--- src/rtl/seg_pkg.sv ---
// Shared constants and types for the multiplexed 7-segment scan controller.
package seg_pkg;

    localparam int unsigned DEF_NUM_DIGITS = 4;
    localparam int unsigned NIBBLE_W       = 4;
    localparam int unsigned SEG_W          = 7;

    typedef enum logic {
        BLANK = 1'b0,
        SHOW  = 1'b1
    } scan_state_e;

endpackage

--- src/rtl/seg7.sv ---
// Hex nibble to 7-segment decoder; seg_c[0]=a .. seg_c[6]=g, 1 = lit.
module seg7
    import seg_pkg::*;
(
    input  logic [NIBBLE_W-1:0] nibble,
    output logic [SEG_W-1:0]    seg_c
);

    always_comb begin
        seg_c = '0;
        unique case (nibble)
            4'h0: seg_c = 7'h3F;
            4'h1: seg_c = 7'h06;
            4'h2: seg_c = 7'h5B;
            4'h3: seg_c = 7'h4F;
            4'h4: seg_c = 7'h66;
            4'h5: seg_c = 7'h6D;
            4'h6: seg_c = 7'h7D;
            4'h7: seg_c = 7'h07;
            4'h8: seg_c = 7'h7F;
            4'h9: seg_c = 7'h6F;
            4'hA: seg_c = 7'h77;
            4'hB: seg_c = 7'h7C;
            4'hC: seg_c = 7'h39;
            4'hD: seg_c = 7'h5E;
            4'hE: seg_c = 7'h79;
            4'hF: seg_c = 7'h71;
            default: seg_c = '0;
        endcase
    end

endmodule

--- src/rtl/seg_scan_ctrl.sv ---
// Time-multiplexed digit scanner with blanking dead-time, shadowed value load
// committed only at frame wrap, and optional leading-zero suppression.
module seg_scan_ctrl
    import seg_pkg::*;
#(
    parameter int unsigned NUM_DIGITS   = DEF_NUM_DIGITS,
    parameter int unsigned SCAN_CYCLES  = 10000,
    parameter int unsigned BLANK_CYCLES = 16
) (
    input  logic                           clk,
    input  logic                           rst,
    input  logic                           en,
    input  logic                           lz_en,
    input  logic                           load_valid,
    output logic                           load_ready,
    input  logic [NIBBLE_W*NUM_DIGITS-1:0] load_data,
    output logic [SEG_W-1:0]               seg_out,
    output logic [NUM_DIGITS-1:0]          dig_en,
    output logic                           frame_start
);

    localparam int unsigned DATA_W = NIBBLE_W * NUM_DIGITS;
    localparam int unsigned IDX_W  = $clog2(NUM_DIGITS);
    localparam int unsigned CNT_W  = $clog2(SCAN_CYCLES);

    localparam logic [CNT_W-1:0] BLANK_LAST = CNT_W'(BLANK_CYCLES - 1);
    localparam logic [CNT_W-1:0] SHOW_LAST  = CNT_W'(SCAN_CYCLES - BLANK_CYCLES - 1);
    localparam logic [IDX_W-1:0] IDX_LAST   = IDX_W'(NUM_DIGITS - 1);

    scan_state_e            state_q, state_d;
    logic [CNT_W-1:0]       cnt_q, cnt_d;
    logic [IDX_W-1:0]       idx_q, idx_d;
    logic [DATA_W-1:0]      active_q, active_d;
    logic [DATA_W-1:0]      pending_q, pending_d;
    logic                   pend_vld_q, pend_vld_d;
    logic [SEG_W-1:0]       seg_d;
    logic [NUM_DIGITS-1:0]  dig_d;
    logic                   frame_d;

    logic [NIBBLE_W-1:0]    cur_nibble_c;
    logic [SEG_W-1:0]       cur_seg_c;
    logic [NUM_DIGITS-1:0]  upper_zero_c;
    logic                   zero_run_c;
    logic                   suppress_c;

    assign cur_nibble_c = active_q[32'(idx_q) * NIBBLE_W +: NIBBLE_W];

    seg7 u_seg7 (
        .nibble (cur_nibble_c),
        .seg_c  (cur_seg_c)
    );

    // upper_zero_c[i] set when nibbles i..NUM_DIGITS-1 are all zero
    always_comb begin
        upper_zero_c = '0;
        zero_run_c   = 1'b1;
        for (int i = int'(NUM_DIGITS) - 1; i >= 0; i--) begin
            zero_run_c      = zero_run_c & (active_q[i*NIBBLE_W +: NIBBLE_W] == '0);
            upper_zero_c[i] = zero_run_c;
        end
    end

    assign suppress_c = lz_en && (idx_q != '0) && upper_zero_c[idx_q];

    always_comb begin
        state_d    = state_q;
        cnt_d      = cnt_q;
        idx_d      = idx_q;
        active_d   = active_q;
        pending_d  = pending_q;
        pend_vld_d = pend_vld_q;
        seg_d      = seg_out;
        dig_d      = dig_en;
        frame_d    = 1'b0;

        if (!en) begin
            state_d = BLANK;
            cnt_d   = '0;
            idx_d   = '0;
            seg_d   = '0;
            dig_d   = '0;
            if (pend_vld_q) begin
                active_d   = pending_q;
                pend_vld_d = 1'b0;
            end
        end else begin
            unique case (state_q)
                BLANK: begin
                    if (cnt_q == BLANK_LAST) begin
                        cnt_d   = '0;
                        state_d = SHOW;
                        dig_d   = NUM_DIGITS'(1) << idx_q;
                        seg_d   = suppress_c ? '0 : cur_seg_c;
                    end else begin
                        cnt_d = cnt_q + CNT_W'(1);
                    end
                end
                SHOW: begin
                    if (cnt_q == SHOW_LAST) begin
                        cnt_d   = '0;
                        state_d = BLANK;
                        dig_d   = '0;
                        seg_d   = '0;
                        if (idx_q == IDX_LAST) begin
                            // frame wrap: only point where a shadowed value goes live
                            idx_d   = '0;
                            frame_d = 1'b1;
                            if (pend_vld_q) begin
                                active_d   = pending_q;
                                pend_vld_d = 1'b0;
                            end
                        end else begin
                            idx_d = idx_q + IDX_W'(1);
                        end
                    end else begin
                        cnt_d = cnt_q + CNT_W'(1);
                    end
                end
                default: state_d = BLANK;
            endcase
        end

        // capture uses the pre-edge ready, so it never collides with a commit
        if (load_valid && load_ready) begin
            pending_d  = load_data;
            pend_vld_d = 1'b1;
        end
    end

    always_ff @(posedge clk or posedge rst) begin
        if (rst) begin
            state_q     <= BLANK;
            cnt_q       <= '0;
            idx_q       <= '0;
            active_q    <= '0;
            pending_q   <= '0;
            pend_vld_q  <= 1'b0;
            load_ready  <= 1'b1;
            seg_out     <= '0;
            dig_en      <= '0;
            frame_start <= 1'b0;
        end else begin
            state_q     <= state_d;
            cnt_q       <= cnt_d;
            idx_q       <= idx_d;
            active_q    <= active_d;
            pending_q   <= pending_d;
            pend_vld_q  <= pend_vld_d;
            load_ready  <= !pend_vld_d;
            seg_out     <= seg_d;
            dig_en      <= dig_d;
            frame_start <= frame_d;
        end
    end

endmodule

--- config.mk ---
export PLATFORM = ihp-sg13g2
export DESIGN_NAME = seg_scan_ctrl
export DESIGN_NICKNAME = d
export VERILOG_FILES = /design/src/rtl/seg_pkg.sv /design/src/rtl/seg7.sv /design/src/rtl/seg_scan_ctrl.sv
export SDC_FILE = /design/constraint.sdc
export NUM_CORES = 1
export LEC_CHECK = 0
export ABC_AREA = 1
export ABC_CLOCK_PERIOD_IN_PS = 2400
export BUFFER_PORTS_ARGS = -buffer_cell sg13g2_buf_2
export CORE_MARGIN = 20
export CORE_UTILIZATION = 62
export DETAILED_ROUTE_END_ITERATION = 8
export PLACE_DENSITY = 0.88
export SYNTH_ARGS = -nofsm -noshare
export SYNTH_HDL_FRONTEND = slang
export SYNTH_SLANG_ARGS = --single-unit
--- constraint.sdc ---
create_clock -name clk -period 2.4 [get_ports clk]
set_input_delay 0.36 -clock clk [delete_from_list [all_inputs] [get_ports clk]]
set_output_delay 0.36 -clock clk [all_outputs]
set_load 0.02 [all_outputs]
Word level (Yosys, flattened, before mapping)

Memory sizes are Yosys's and may differ from the RTL's.
Cells that the tools add are included.

Logic and storage cells: 77
Memory bits (read-only): 112
Register bits: 63
Memories: 1
Output and inout bits: 13
Bits of input ports: 21

Muxes and demuxes: 37
$lt $le $gt $ge: 1
Shift operators: 2
Equal/unequal tests: 8
Reduce and logical (&&, ||, !) cells: 12
Bitwise gates (word level): 4
Add/subtract/negate cells: 2

Memory list:

| name             | words | bits a word | rd ports | clocked after Yosys merged registers in | write ports | RTL line   | source |
|---|---|---|---|---|---|---|---|
| (name not given) | 16    | 7           | 1        | 0                                       | 0           | seg7.sv:11 | `unique case (nibble)` |

Operators with widths:

| kind                                                                 | number |
|---|---|
| 16-bit 2-to-1 mux                                                    | 5 |
| 14-bit 2-to-1 mux                                                    | 3 |
| 7-bit 2-to-1 mux                                                     | 4 |
| 14-bit case mux with 2 select lines                                  | 1 |
| 4-bit logical NOT                                                    | 4 |
| 16-bit by 5-bit variable part select with 4-bit output               | 1 |
| 14-bit by 1-bit adder with 14-bit output, second input constant      | 1 |
| 14-bit == test, second input constant                                | 1 |
| 14-bit by 4-bit == test with 1-bit output, second input constant     | 1 |
| 7-bit case mux with 2 select lines                                   | 1 |
| 1-bit 2-to-1 mux                                                     | 13 |
| 4-bit 2-to-1 mux                                                     | 3 |
| 2-bit 2-to-1 mux                                                     | 4 |
| 4-bit case mux with 2 select lines                                   | 1 |
| 2-bit by 1-bit != test with 1-bit output, second input constant      | 3 |
| 2-bit AND reduction                                                  | 2 |
| 1-bit by 2-bit left shift with 4-bit output, first input constant    | 1 |
| 1-bit AND                                                            | 3 |
| 1-bit logical AND                                                    | 3 |
| 2-bit by 3-bit < comparator with 1-bit output, second input constant | 1 |
| 3-bit by 2-bit != test with 1-bit output, second input constant      | 1 |
| 3-bit != test, second input constant                                 | 1 |
| 3-bit AND reduction                                                  | 1 |
| 2-bit by 1-bit adder with 2-bit output, second input constant        | 1 |
| 6 further kinds                                                      | 6 |

Logic depth before layout (Yosys ltp)

Gate-level depths: netlist of the first run.

Word-level depth: 11
Depth in mapped cells: 13
Depth with buffers taken out: 13

Modules after synthesis

Synthesis of the first run repeated with hierarchy kept, for this count alone.

Cells, all modules: 314
Area total of the unflattened synthesis: 5335.9 um^2

Modules (own cells, without submodules):

| module        | times used | cells each | sequential area each (um^2) | area each (um^2) |
|---|---|---|---|---|
| seg_scan_ctrl | 1          | 280        | 3086.3                      | 5005.7 |
| seg7          | 1          | 34         | 0.0                         | 330.2 |

Worst setup path before layout of the first run

Ideal clock, no wire load.

Path kind: flip-flop to flip-flop
From: reg cnt_q[0]
To: reg active_q[4]
Library setup time: 0.119 ns
Path slack: 1.047 ns
Stages on the path, launching flop included: 12
Buffers on the path: 2
Period minus slack after synthesis: 1.353 ns
Required time: 2.281 ns
Arrival: 1.233 ns
Cell sequence: dfrbpq_1 nand3_1 nor3_2 nand3_1 nor2b_2 nand2_2 o21ai_1 buf_4 nand2_2 buf_4 nand2_1 nand2_1

Word-level cells in the longest chain between the ends: 3

Ends and longest elaborated chain:

| element                                                   | RTL line             | source |
|---|---|---|
| start, declared                                           | seg_scan_ctrl.sv:31  | `logic [CNT_W-1:0] cnt_q, cnt_d;` |
| start signal, assigned                                    | seg_scan_ctrl.sv:144 | `cnt_q <= cnt_d;` |
| 14-bit == test                                            | seg_scan_ctrl.sv:99  | `if (cnt_q == SHOW_LAST) begin` |
| 2-bit by 1-bit != test with 1-bit output (no source line) | -                    |  |
| 3-bit AND reduction (no source line)                      | -                    |  |
| end signal, assigned                                      | seg_scan_ctrl.sv:146 | `active_q <= active_d;` |
| end, declared                                             | seg_scan_ctrl.sv:33  | `logic [DATA_W-1:0] active_q, active_d;` |

No other way between the ends.
A chain may end at the register's enable or synchronous reset.

Final worst setup path of the first run

From: reg cnt_q[0]
To: reg active_q[11]

The elaborated chain is that of the path after synthesis.

==> results of run 1 <==
## cell families after synthesis
family / synth area share, %
buffers and inverters: 5.23
multiplexers: 5.43
AND/OR/NAND/NOR: 25.6
flip-flops: 57.8
AO/OA/AOI/OAI: 5.94
## sequential cells by signal (all words and copies together), names as in the netlist
name         cells
dig_en           4
active_q        16
idx_q            2
cnt_q           14
load_ready       1
seg_out          7
pending_q       16
state_q          1
pend_vld_q       1
frame_start      1
## Yosys cell counts (all sizes together) (2+ instances only)
| cell type | instances | share of area (%) |
|---|---|---|
| mux2 | 16 | 5.4 |
| nor2 | 28 | 3.8 |
| nor2b | 4 | 0.75 |
| and2 | 4 | 0.68 |
| nand3 | 31 | 5.3 |
| a21oi | 11 | 1.9 |
| nand4 | 3 | 0.61 |
| inv | 35 | 3.6 |
| nand2b | 2 | 0.34 |
| nor3 | 18 | 3.2 |
| nor4 | 3 | 0.61 |
| dfrbpq | 63 | 58 |
| nand2 | 74 | 10 |
| a21o | 2 | 0.48 |
| o21ai | 20 | 3.4 |
| buf | 10 | 1.7 |
## worst register-to-register path: cells and delay by family, from the launching register on
family / cells / stage delay (ns)
and+or+nand+nor: 7 / 0.82
buffers and inverters: 1 / 0.21
DFF: 1 / 0.21
AOI/OAI and AO/OA: 1 / 0.25
## metrics by stage
stage	cell area (um2)	worst slack, ns	power (mW)	std cells
finish	6100	0.791	2.91	388
global route	6100	0.573	3.01	388
CTS	6100	0.797	2.92	388
detailed placement	5700	0.822	2.14	370
global placement	5700	0.894	2.12	370
floorplan	5340	0.728	2.02	326
## worst max-delay path by stage
stage                   endpoint  slack, ns  depth (start not counted)
floorplan            active_q[0]       0.73                          1
global placement      seg_out[2]       0.89                         10
detailed placement  active_q[11]       0.82                          9
CTS                 active_q[11]       0.80                          9
global route        active_q[11]       0.57                          9
finish              active_q[11]       0.79                          9
## layout by cell type (no fill, tap or decap)
cell      Yosys  routed
nor2b_2       1       1
or2_1         1       1
nand2_2       2       2
buf_8         0      16
dfrbpq_1     63      63
buf_2         1      33
buf_4         2       1
inv_1        35      36
o21ai_1      20      20
nor2_1       28      28
a21o_1        2       2
nor3_2        1       1
a22oi_1       1       1
buf_1         7      21
a21oi_1      11      11
nor4_1        3       3
nor3_1       17      17
nand2b_1      2       2
nor2b_1       3       3
nand2_1      72      72
nand3_1      31      31
nand4_1       3       3
mux2_1       16      16
and2_1        4       4
## power breakdown
group | switching [mW] | internal [mW]
clock | 0.275 | 0.502
combinational | 0.225 | 0.164
sequential | 0.0735 | 1.67
total | 0.573 | 2.33
## per-layer routing
layer / wire [um] / part of all wire, %
Metal5: 0 / 0
Metal4: 343 / 4.3
Metal3: 3450 / 44
Metal2: 4120 / 52
## final cells by class
cell class                      count  area, um2
Clock inverter                      1       5.44
Fill cell                         330       1950
Sequential cell                    63       3090
Inverter                           35        191
Timing Repair Buffer               54        452
Clock buffer                       17        392
Multi-Input combinational cell    218       1980
==> flow_metrics.env, run 1 <==
export IMPL_crit_slowest_cell="o21ai_1"
export IMPL_max_clock_freq_mhz=621
export IMPL_core_area_mm2=0.00805
export IMPL_busiest_layer="Metal2"
export IMPL_cp_required_ns=2.60
export IMPL_num_tap_cells=0
export IMPL_hpwl_um=6090
export IMPL_setup_viol=0
export IMPL_dr_first_iter_drc_count=86
export IMPL_crit_path_end_kind="flop"
export IMPL_track_usage_pct=6.72
export IMPL_layout_min_cycle_time_ns=1.61
export IMPL_avgRoutedWirePerCell_um=20.4
export IMPL_grt_use_metal4_pct=0.107
export IMPL_cts_tree="done"
export IMPL_clock_sinks=63
export IMPL_gr_total_overflow=0
export IMPL_synth_seq_cells=63
export IMPL_ir_drop_v=0.00382
export IMPL_drc=0
export IMPL_criticalPathCategory="reg2reg"
export IMPL_synthFlopType="dfrbpq_1"
export IMPL_grt_use_metal2_pct=17.4
export IMPL_syn_nets=347
export IMPL_clk_pin_slew_ns=0.03
export IMPL_antenna_cells=0
export IMPL_worst_r2r_endpoint="active_q[11]"
export IMPL_die_y_um=133
export IMPL_violations="fanout limit"
export IMPL_finClkSkew_ns=0.00470
export IMPL_grt_pass1_wl_um=13200
export IMPL_drv_cap=0
export IMPL_critPathMaxFanout=8
export IMPL_routed_wl_um=7920
export IMPL_clockBufferDepth=2
export IMPL_cts_setup_buffers=0
export IMPL_grt_pass1_vias=2289
export IMPL_ys_types=23
export IMPL_dr_pass1_iters=4
export IMPL_start_util_pct=66.3
export IMPL_finalMaxSlewViolations=0
export IMPL_antenna_found_initial=0
export IMPL_path_cells="nand3_1, nor3_2, nand3_1, nor2b_2, nand2_2, o21ai_1, buf_1, nand3_1, nand2_1"
export IMPL_port_buffers=33
export IMPL_synth_warnings=1
export IMPL_postRouteAntennaNets=0
export IMPL_synth_cells=326
export IMPL_dieArea_mm2=0.0176
export IMPL_die_w_um=133
export IMPL_fin_nets=410
export IMPL_min_delay_start="load_data[7]"
export IMPL_timing_final_crit_share_pct=67.1
export IMPL_min_to="pending_q[7]"
export IMPL_cp_arrival_ns=1.81
export IMPL_crit_top_cell="nand3_1"
export IMPL_rrSetupSlack_ns=0.79
export IMPL_timing_slew_headroom_pct=81.5
export IMPL_vias_per_cell=5.85
export IMPL_r2r_cells=9
export IMPL_critPathTopFamily="simple AND/OR/NAND/NOR gates"
export IMPL_use_metal3_pct=10.3
export IMPL_hold_slack_ns=0.222
export IMPL_cts_buffers=17
export IMPL_drv_fanout=1
export IMPL_p_leak_nw=164
export IMPL_num_vias=2269
export IMPL_grt_start_max_net_pins=17
export IMPL_area_growth_pct=14.2
export IMPL_drive_gt1_share_pct=13.9
export IMPL_gp_congestion=0.493
export IMPL_htree_num_levels=4
export IMPL_reg2reg_from="cnt_q[0]"
export IMPL_outcome="complete, but fails checks"
export IMPL_num_rows=23
export IMPL_io_pins=34
export IMPL_cts_resized=0
export IMPL_final_util_pct=75.8
export IMPL_p_per_area_mw_per_mm2=476
export IMPL_start_kind="flop"
export IMPL_postCtsHoldBufs=0
export IMPL_syn_area_mm2=0.00534
export IMPL_tns_ns=0
export IMPL_clk_latency_ns=0.33
export IMPL_max_stage_delay_ns=0.25
export IMPL_critPathBufInv=1
export IMPL_synth_avg_cell_area_um2=16.4
export IMPL_ys_seq_area_share_pct=57.8
export IMPL_rsz0062_at_grt="false"
export IMPL_hold_path_class="in2reg"
export IMPL_hold_violations=0
export IMPL_tightest_slew_ns=0.463
export IMPL_clock_root_buffer="buf_4"
export IMPL_critPathLaunch="cnt_q[0]"
export IMPL_hold_depth=2
Power figures use the tool's default switching activity.
==> inputs of run 2 (changes only) <==
--- a/config.mk
+++ b/config.mk
@@ -6,12 +6,12 @@
 export NUM_CORES = 1
 export LEC_CHECK = 0
 export ABC_AREA = 1
-export ABC_CLOCK_PERIOD_IN_PS = 2400
+export ABC_CLOCK_PERIOD_IN_PS = 1350
 export BUFFER_PORTS_ARGS = -buffer_cell sg13g2_buf_2
 export CORE_MARGIN = 20
-export CORE_UTILIZATION = 62
+export CORE_UTILIZATION = 52
 export DETAILED_ROUTE_END_ITERATION = 8
-export PLACE_DENSITY = 0.88
+export PLACE_DENSITY = 0.78
 export SYNTH_ARGS = -nofsm -noshare
 export SYNTH_HDL_FRONTEND = slang
 export SYNTH_SLANG_ARGS = --single-unit
==> constraint.sdc (replaced) <==
create_clock -name clk -period 1.35 [get_ports clk]
set_input_delay 0.2025 -clock clk [delete_from_list [all_inputs] [get_ports clk]]
set_output_delay 0.2025 -clock clk [all_outputs]
set_load 0.02 [all_outputs]
==> run 2 against run 1 <==
Compared with the run above:
- non-clock buffer count is 33 higher
- clock skew is 0.0011 ns lower
- sequential share of layout area is 3.3 points lower
- the flow finishes with violations (fanout limit, setup timing)
==> flow_metrics.env, run 2 (synthesized netlist as in run 1, its figures left out) <==
export IMPL_crit_top_cell="nand3_1"
export IMPL_ir_drop_v=0.0117
export IMPL_postRouteAntennaNets=0
export IMPL_num_tap_cells=0
export IMPL_clk_latency_ns=0.33
export IMPL_tightest_slew_ns=0.251
export IMPL_cts_tree="done"
export IMPL_place_ws_ns=-0.0505
export IMPL_pwr_share_clk_pct=26.4
export IMPL_seqPwrFrac_pct=58.9
export IMPL_p_per_area_mw_per_mm2=807
export IMPL_dp_cells=384
export IMPL_drv_cap=0
export IMPL_port_buffers=33
export IMPL_violations="fanout limit, setup timing"
export IMPL_setup_viol=16
export IMPL_layout_min_cycle_time_ns=1.42
export IMPL_hold_violations=0
export IMPL_dr_pass1_iters=4
export IMPL_max_stage_delay_ns=0.19
export IMPL_p_leak_nw=250
export IMPL_path_cells="nand3_1, nor3_2, nand3_1, nor2b_2, nand2_2, o21ai_1, buf_2, buf_4, nand3_1, nand2_2"
export IMPL_htree_num_levels=4
export IMPL_area_growth_pct=22.4
export IMPL_worst_r2r_endpoint="active_q[7]"
export IMPL_num_rows=26
export IMPL_min_delay_start="load_data[14]"
export IMPL_avgRoutedWirePerCell_um=20.7
export IMPL_clockBufferDepth=2
export IMPL_grt_start_max_net_pins=17
export IMPL_cp_arrival_ns=1.63
export IMPL_start_util_pct=53.9
export IMPL_hold_slack_ns=0.0612
export IMPL_critPathMaxFanout=8
export IMPL_cp_required_ns=1.56
export IMPL_finalMaxSlewViolations=0
export IMPL_hold_depth=2
export IMPL_crit_slowest_cell="dfrbpq_2"
export IMPL_dr_first_iter_drc_count=113
export IMPL_final_util_pct=66.0
export IMPL_timing_slew_headroom_pct=90.0
export IMPL_die_w_um=141
export IMPL_r2r_cells=10
export IMPL_grt_pass1_vias=2472
export IMPL_gp_congestion=0.514
export IMPL_clock_root_buffer="buf_4"
export IMPL_placedInstanceArea_mm2=0.00583
export IMPL_reg2reg_from="cnt_q[1]"
export IMPL_criticalPathCategory="reg2reg"
export IMPL_clock_sinks=63
export IMPL_cts_buffers=17
export IMPL_crit_path_end_kind="flop"
export IMPL_stdcell_count=421
export IMPL_die_y_um=141
export IMPL_rrSetupSlack_ns=-0.07
export IMPL_start_kind="flop"
export IMPL_grt_pass1_wl_um=14200
export IMPL_track_usage_pct=6.43
export IMPL_max_clock_freq_mhz=705
export IMPL_hold_path_class="in2reg"
export IMPL_clk_pin_slew_ns=0.03
export IMPL_rsz0062_at_grt="true"
export IMPL_io_pins=34
export IMPL_timing_final_crit_share_pct=105
export IMPL_antenna_cells=0
export IMPL_drc=0
export IMPL_outcome="complete, but fails checks"
export IMPL_p_sw_mw=1.07
export IMPL_drive_gt1_share_pct=23.8
export IMPL_dieArea_mm2=0.0200
export IMPL_p_int_mw=4.21
export IMPL_reg_largest_list="active_q (16), pending_q (16), cnt_q (14)"
export IMPL_finClkSkew_ns=0.00355
export IMPL_routed_wl_um=8720
export IMPL_antenna_found_initial=0
export IMPL_pwr_share_comb_pct=14.8
export IMPL_core_area_mm2=0.00991
export IMPL_min_to="pending_q[14]"
export IMPL_drv_fanout=1
export IMPL_switching_share_pct=20.2
export IMPL_fin_area_mm2=0.00654
export IMPL_vias_per_cell=5.90
export IMPL_postCtsHoldBufs=0
export IMPL_gr_total_overflow=0
export IMPL_timing_final_ws_setup_ns=-0.0675
export IMPL_fin_nets=443
export IMPL_hpwl_um=6420
export IMPL_final_cell_mix="60 x dfrbpq_1, 49 x nand2_1, 44 x buf_1, 38 x buf_2, 33 x inv_1"
export IMPL_final_common_cell="dfrbpq_1"
export IMPL_num_vias=2482
[run 2: power by group through the flow]
stage          clock (mW)  combinational [mW]  sequential [mW]
3_3_place_gp            0               0.696             3.12
3_5_place_dp            0               0.714             3.12
5_1_grt              1.49               0.869             3.13
4_1_cts              1.42               0.739             3.10
6_report             1.39               0.778             3.11
2_1_floorplan           0               0.477             3.11
[run 2: what timing repair did]
action | 4_1_cts | 5_1_grt
endpoints found under the setup margin | 29 | 36
gates resized for setup | 15 | 27
setup buffers | 15 | 5
gates cloned | 0 | 0
pin swaps | 6 | 6
[run 2: metal layers]
| metal | up-vias | wire, um | GRT usage (%) |
|---|---|---|---|
| Metal2 | 1100 | 4460 | 15.6 |
| Metal5 | - | 0 | 0 |
| Metal1 | 1316 | - | - |
| Metal3 | 66 | 3930 | 10.6 |
| Metal4 | 0 | 323 | 0.166 |
[run 2: how the worst max path moves through the flow]
stage	startpoint	slack (ns)	cells after the start	to
3_5_place_dp	cnt_q[0]	-0.05	10	active_q[4]
6_report	cnt_q[1]	-0.07	10	active_q[7]
3_3_place_gp	cnt_q[0]	0.03	9	dig_en[2]
2_1_floorplan	cnt_q[0]	-0.003	11	active_q[4]
5_1_grt	cnt_q[1]	-0.16	10	active_q[7]
4_1_cts	cnt_q[2]	-0.06	11	active_q[8]
[run 2: layout make-up]
cell class | instances | area (um2)
fillers | 504 | 3370
clock buffers | 17 | 392
inverters | 35 | 196
multi-input cells | 218 | 2090
flip-flops and latches | 63 | 3090
repair buffers | 87 | 764
clock inverters | 1 | 5.44
[run 2: critical path, delay by kind of cell, from the launching register on]
family | cells | cell delay [ns]
AOI/OAI and AO/OA | 1 | 0.10
DFF | 1 | 0.19
and+or+nand+nor | 7 | 0.76
buffers and inverters | 2 | 0.25
[run 2: stage by stage]
step / setup TNS (ns) / total power, mW
floorplan: -0.0239 / 3.59
global placement: 0 / 3.81
detailed placement: -0.595 / 3.83
CTS: -0.954 / 5.26
global route: -3.25 / 5.49
finish: -0.569 / 5.27
==> inputs of run 3 (changes only) <==
--- a/config.mk
+++ b/config.mk
@@ -7,10 +7,10 @@
 export LEC_CHECK = 0
 export ABC_AREA = 1
 export ABC_CLOCK_PERIOD_IN_PS = 1350
-export BUFFER_PORTS_ARGS = -buffer_cell sg13g2_buf_2
 export CORE_MARGIN = 20
-export CORE_UTILIZATION = 52
+export CORE_UTILIZATION = 55
 export DETAILED_ROUTE_END_ITERATION = 8
+export DONT_BUFFER_PORTS = 1
 export PLACE_DENSITY = 0.78
 export SYNTH_ARGS = -nofsm -noshare
 export SYNTH_HDL_FRONTEND = slang
==> run 3 against run 2 <==
Compared with the run above:
- the run still ends with fanout limit, setup timing unresolved
- power shrank 1.9%
- first-iteration DRC count grew 47%
- sequential cell count is the same
- largest cell class unchanged
- largest power group unchanged
- highest routed layer unchanged
==> flow_metrics.env, run 3 (synthesized netlist as in run 1, its figures left out) <==
export IMPL_p_leak_nw=229
export IMPL_tightest_slew_ns=0.263
export IMPL_place_ws_ns=-0.0508
export IMPL_drv_cap=0
export IMPL_start_util_pct=57.7
export IMPL_crit_path_end_kind="flop"
export IMPL_use_metal3_pct=9.94
export IMPL_r2r_cells=10
export IMPL_finClkSkew_ns=0.00420
export IMPL_crit_top_cell="nand3_1"
export IMPL_fin_nets=414
export IMPL_clock_root_buffer="buf_4"
export IMPL_area_growth_pct=18.7
export IMPL_postRouteAntennaNets=0
export IMPL_critPathLaunch="cnt_q[1]"
export IMPL_reg2reg_from="cnt_q[1]"
export IMPL_drv_fanout=1
export IMPL_reg_largest_list="active_q (16), pending_q (16), cnt_q (14)"
export IMPL_antenna_cells=0
export IMPL_max_stage_delay_ns=0.19
export IMPL_clock_sinks=63
export IMPL_dr_wl_metal4_um=168
export IMPL_start_kind="flop"
export IMPL_cts_buffers=17
export IMPL_clockBufferDepth=2
export IMPL_port_buffers=0
export IMPL_hold_depth=2
export IMPL_cp_arrival_ns=1.57
export IMPL_hold_violations=0
export IMPL_grt_pass1_vias=2297
export IMPL_core_area_mm2=0.00925
export IMPL_grt_use_metal4_pct=0
export IMPL_num_vias=2308
export IMPL_die_y_um=139
export IMPL_grt_start_max_net_pins=17
export IMPL_rrSetupSlack_ns=-0.004
export IMPL_cts_tree="done"
export IMPL_cp_required_ns=1.56
export IMPL_htree_num_levels=4
export IMPL_vias_per_cell=5.89
export IMPL_rsz0062_at_grt="true"
export IMPL_p_per_area_mw_per_mm2=816
export IMPL_hold_path_class="in2reg"
export IMPL_seqCellArea_mm2=0.00310
export IMPL_gp_congestion=0.495
export IMPL_min_to="frame_start"
export IMPL_busiest_layer="Metal2"
export IMPL_dr_wl_metal3_um=3740
export IMPL_die_w_um=139
export IMPL_track_usage_pct=6.26
export IMPL_fin_area_mm2=0.00634
export IMPL_n_fill_cell=403
export IMPL_drc=0
export IMPL_dr_pass1_iters=4
export IMPL_antenna_found_initial=0
export IMPL_outcome="complete, but fails checks"
export IMPL_violations="fanout limit, setup timing"
export IMPL_multi_input_area_mm2=0.00202
export IMPL_routed_wl_um=8620
export IMPL_drive_gt1_share_pct=12.5
export IMPL_wl_metal2_um=4720
export IMPL_criticalPathCategory="reg2reg"
export IMPL_finalMaxSlewViolations=0
export IMPL_dr_first_iter_drc_count=166
export IMPL_hpwl_um=6070
export IMPL_clk_pin_slew_ns=0.03
export IMPL_crit_slowest_cell="dfrbpq_2"
export IMPL_worst_r2r_endpoint="active_q[11]"
export IMPL_max_clock_freq_mhz=738
export IMPL_clk_latency_ns=0.33
export IMPL_final_cell_mix="66 x nand2_1, 58 x dfrbpq_1, 33 x inv_1, 31 x nand3_1, 31 x buf_1"
export IMPL_num_tap_cells=0
export IMPL_path_cells="nand3_1, nor3_2, nand3_1, nor2b_2, nand2_2, o21ai_1, buf_4, buf_4, nand3_1, nand2_1"
export IMPL_num_rows=25
export IMPL_dieArea_mm2=0.0192
export IMPL_placedInstanceArea_mm2=0.00552
export IMPL_grt_use_metal2_pct=15.8
export IMPL_final_common_cell="nand2_1"
export IMPL_final_util_pct=68.5
export IMPL_gr_total_overflow=0
export IMPL_timing_slew_headroom_pct=89.5
export IMPL_critPathMaxFanout=7
export IMPL_timing_final_ws_setup_ns=-0.00420
export IMPL_io_pins=34
export IMPL_setup_viol=2
export IMPL_grt_pass1_wl_um=13600
export IMPL_layout_min_cycle_time_ns=1.35
export IMPL_timing_final_crit_share_pct=100
export IMPL_min_delay_start="en"
export IMPL_avgRoutedWirePerCell_um=22.0
export IMPL_ir_drop_v=0.00773
-- run 3: worst max-delay path, delay by kind of cell (launching register included) --
family                 cells  cell delay [ns]
buffers and inverters      2             0.24
AND/OR/NAND/NOR            7             0.70
flip-flops                 1             0.19
AO/OA/AOI/OAI              1             0.11
-- run 3: repair_timing --
item	4_1_cts	5_1_grt
setup buffers	0	6
endpoints found under the setup margin	11	31
hold buffers	17	1
gates resized for setup	4	22
pin swaps	1	5
hold endpoints to repair	19	2
-- run 3: how the worst max path moves through the flow --
stage	endpoint
2_1_floorplan	active_q[4]
3_3_place_gp	seg_out[1]
3_5_place_dp	seg_out[1]
6_report	active_q[11]
5_1_grt	active_q[11]
4_1_cts	active_q[11]
-- run 3: final cells by class --
type                       instances  share of cell area, %
clock buffer                      17                   6.18
multi-input combinational        218                   31.8
sequential                        63                   48.8
timing repair buffer              58                   9.99
inverter                          35                   3.09
clock inverter                     1                 0.0858
-- run 3: power by group --
group / internal [mW] / switching, mW
logic: 0.292 / 0.351
clock network: 0.893 / 0.493
registers: 2.97 / 0.180
-- run 3: through the flow --
step           power [mW]  instances   TNS, ns  hold slack (ns)
2_1_floorplan        3.59        326   -0.0239            0.259
3_3_place_gp         3.73        350   -0.0114            0.279
3_5_place_dp         3.75        350    -0.105            0.280
4_1_cts              5.18        385         0           0.0234
5_1_grt              5.38        392     -2.64           0.0285
6_report             5.18        392  -0.00626           0.0379
-- run 3: routing by layer --
metal | share of wire (%) | up-vias
Metal1 | - | 1250
Metal3 | 43 | 38
Metal2 | 55 | 1020
Metal5 | 0 | -
Metal4 | 1.9 | 0
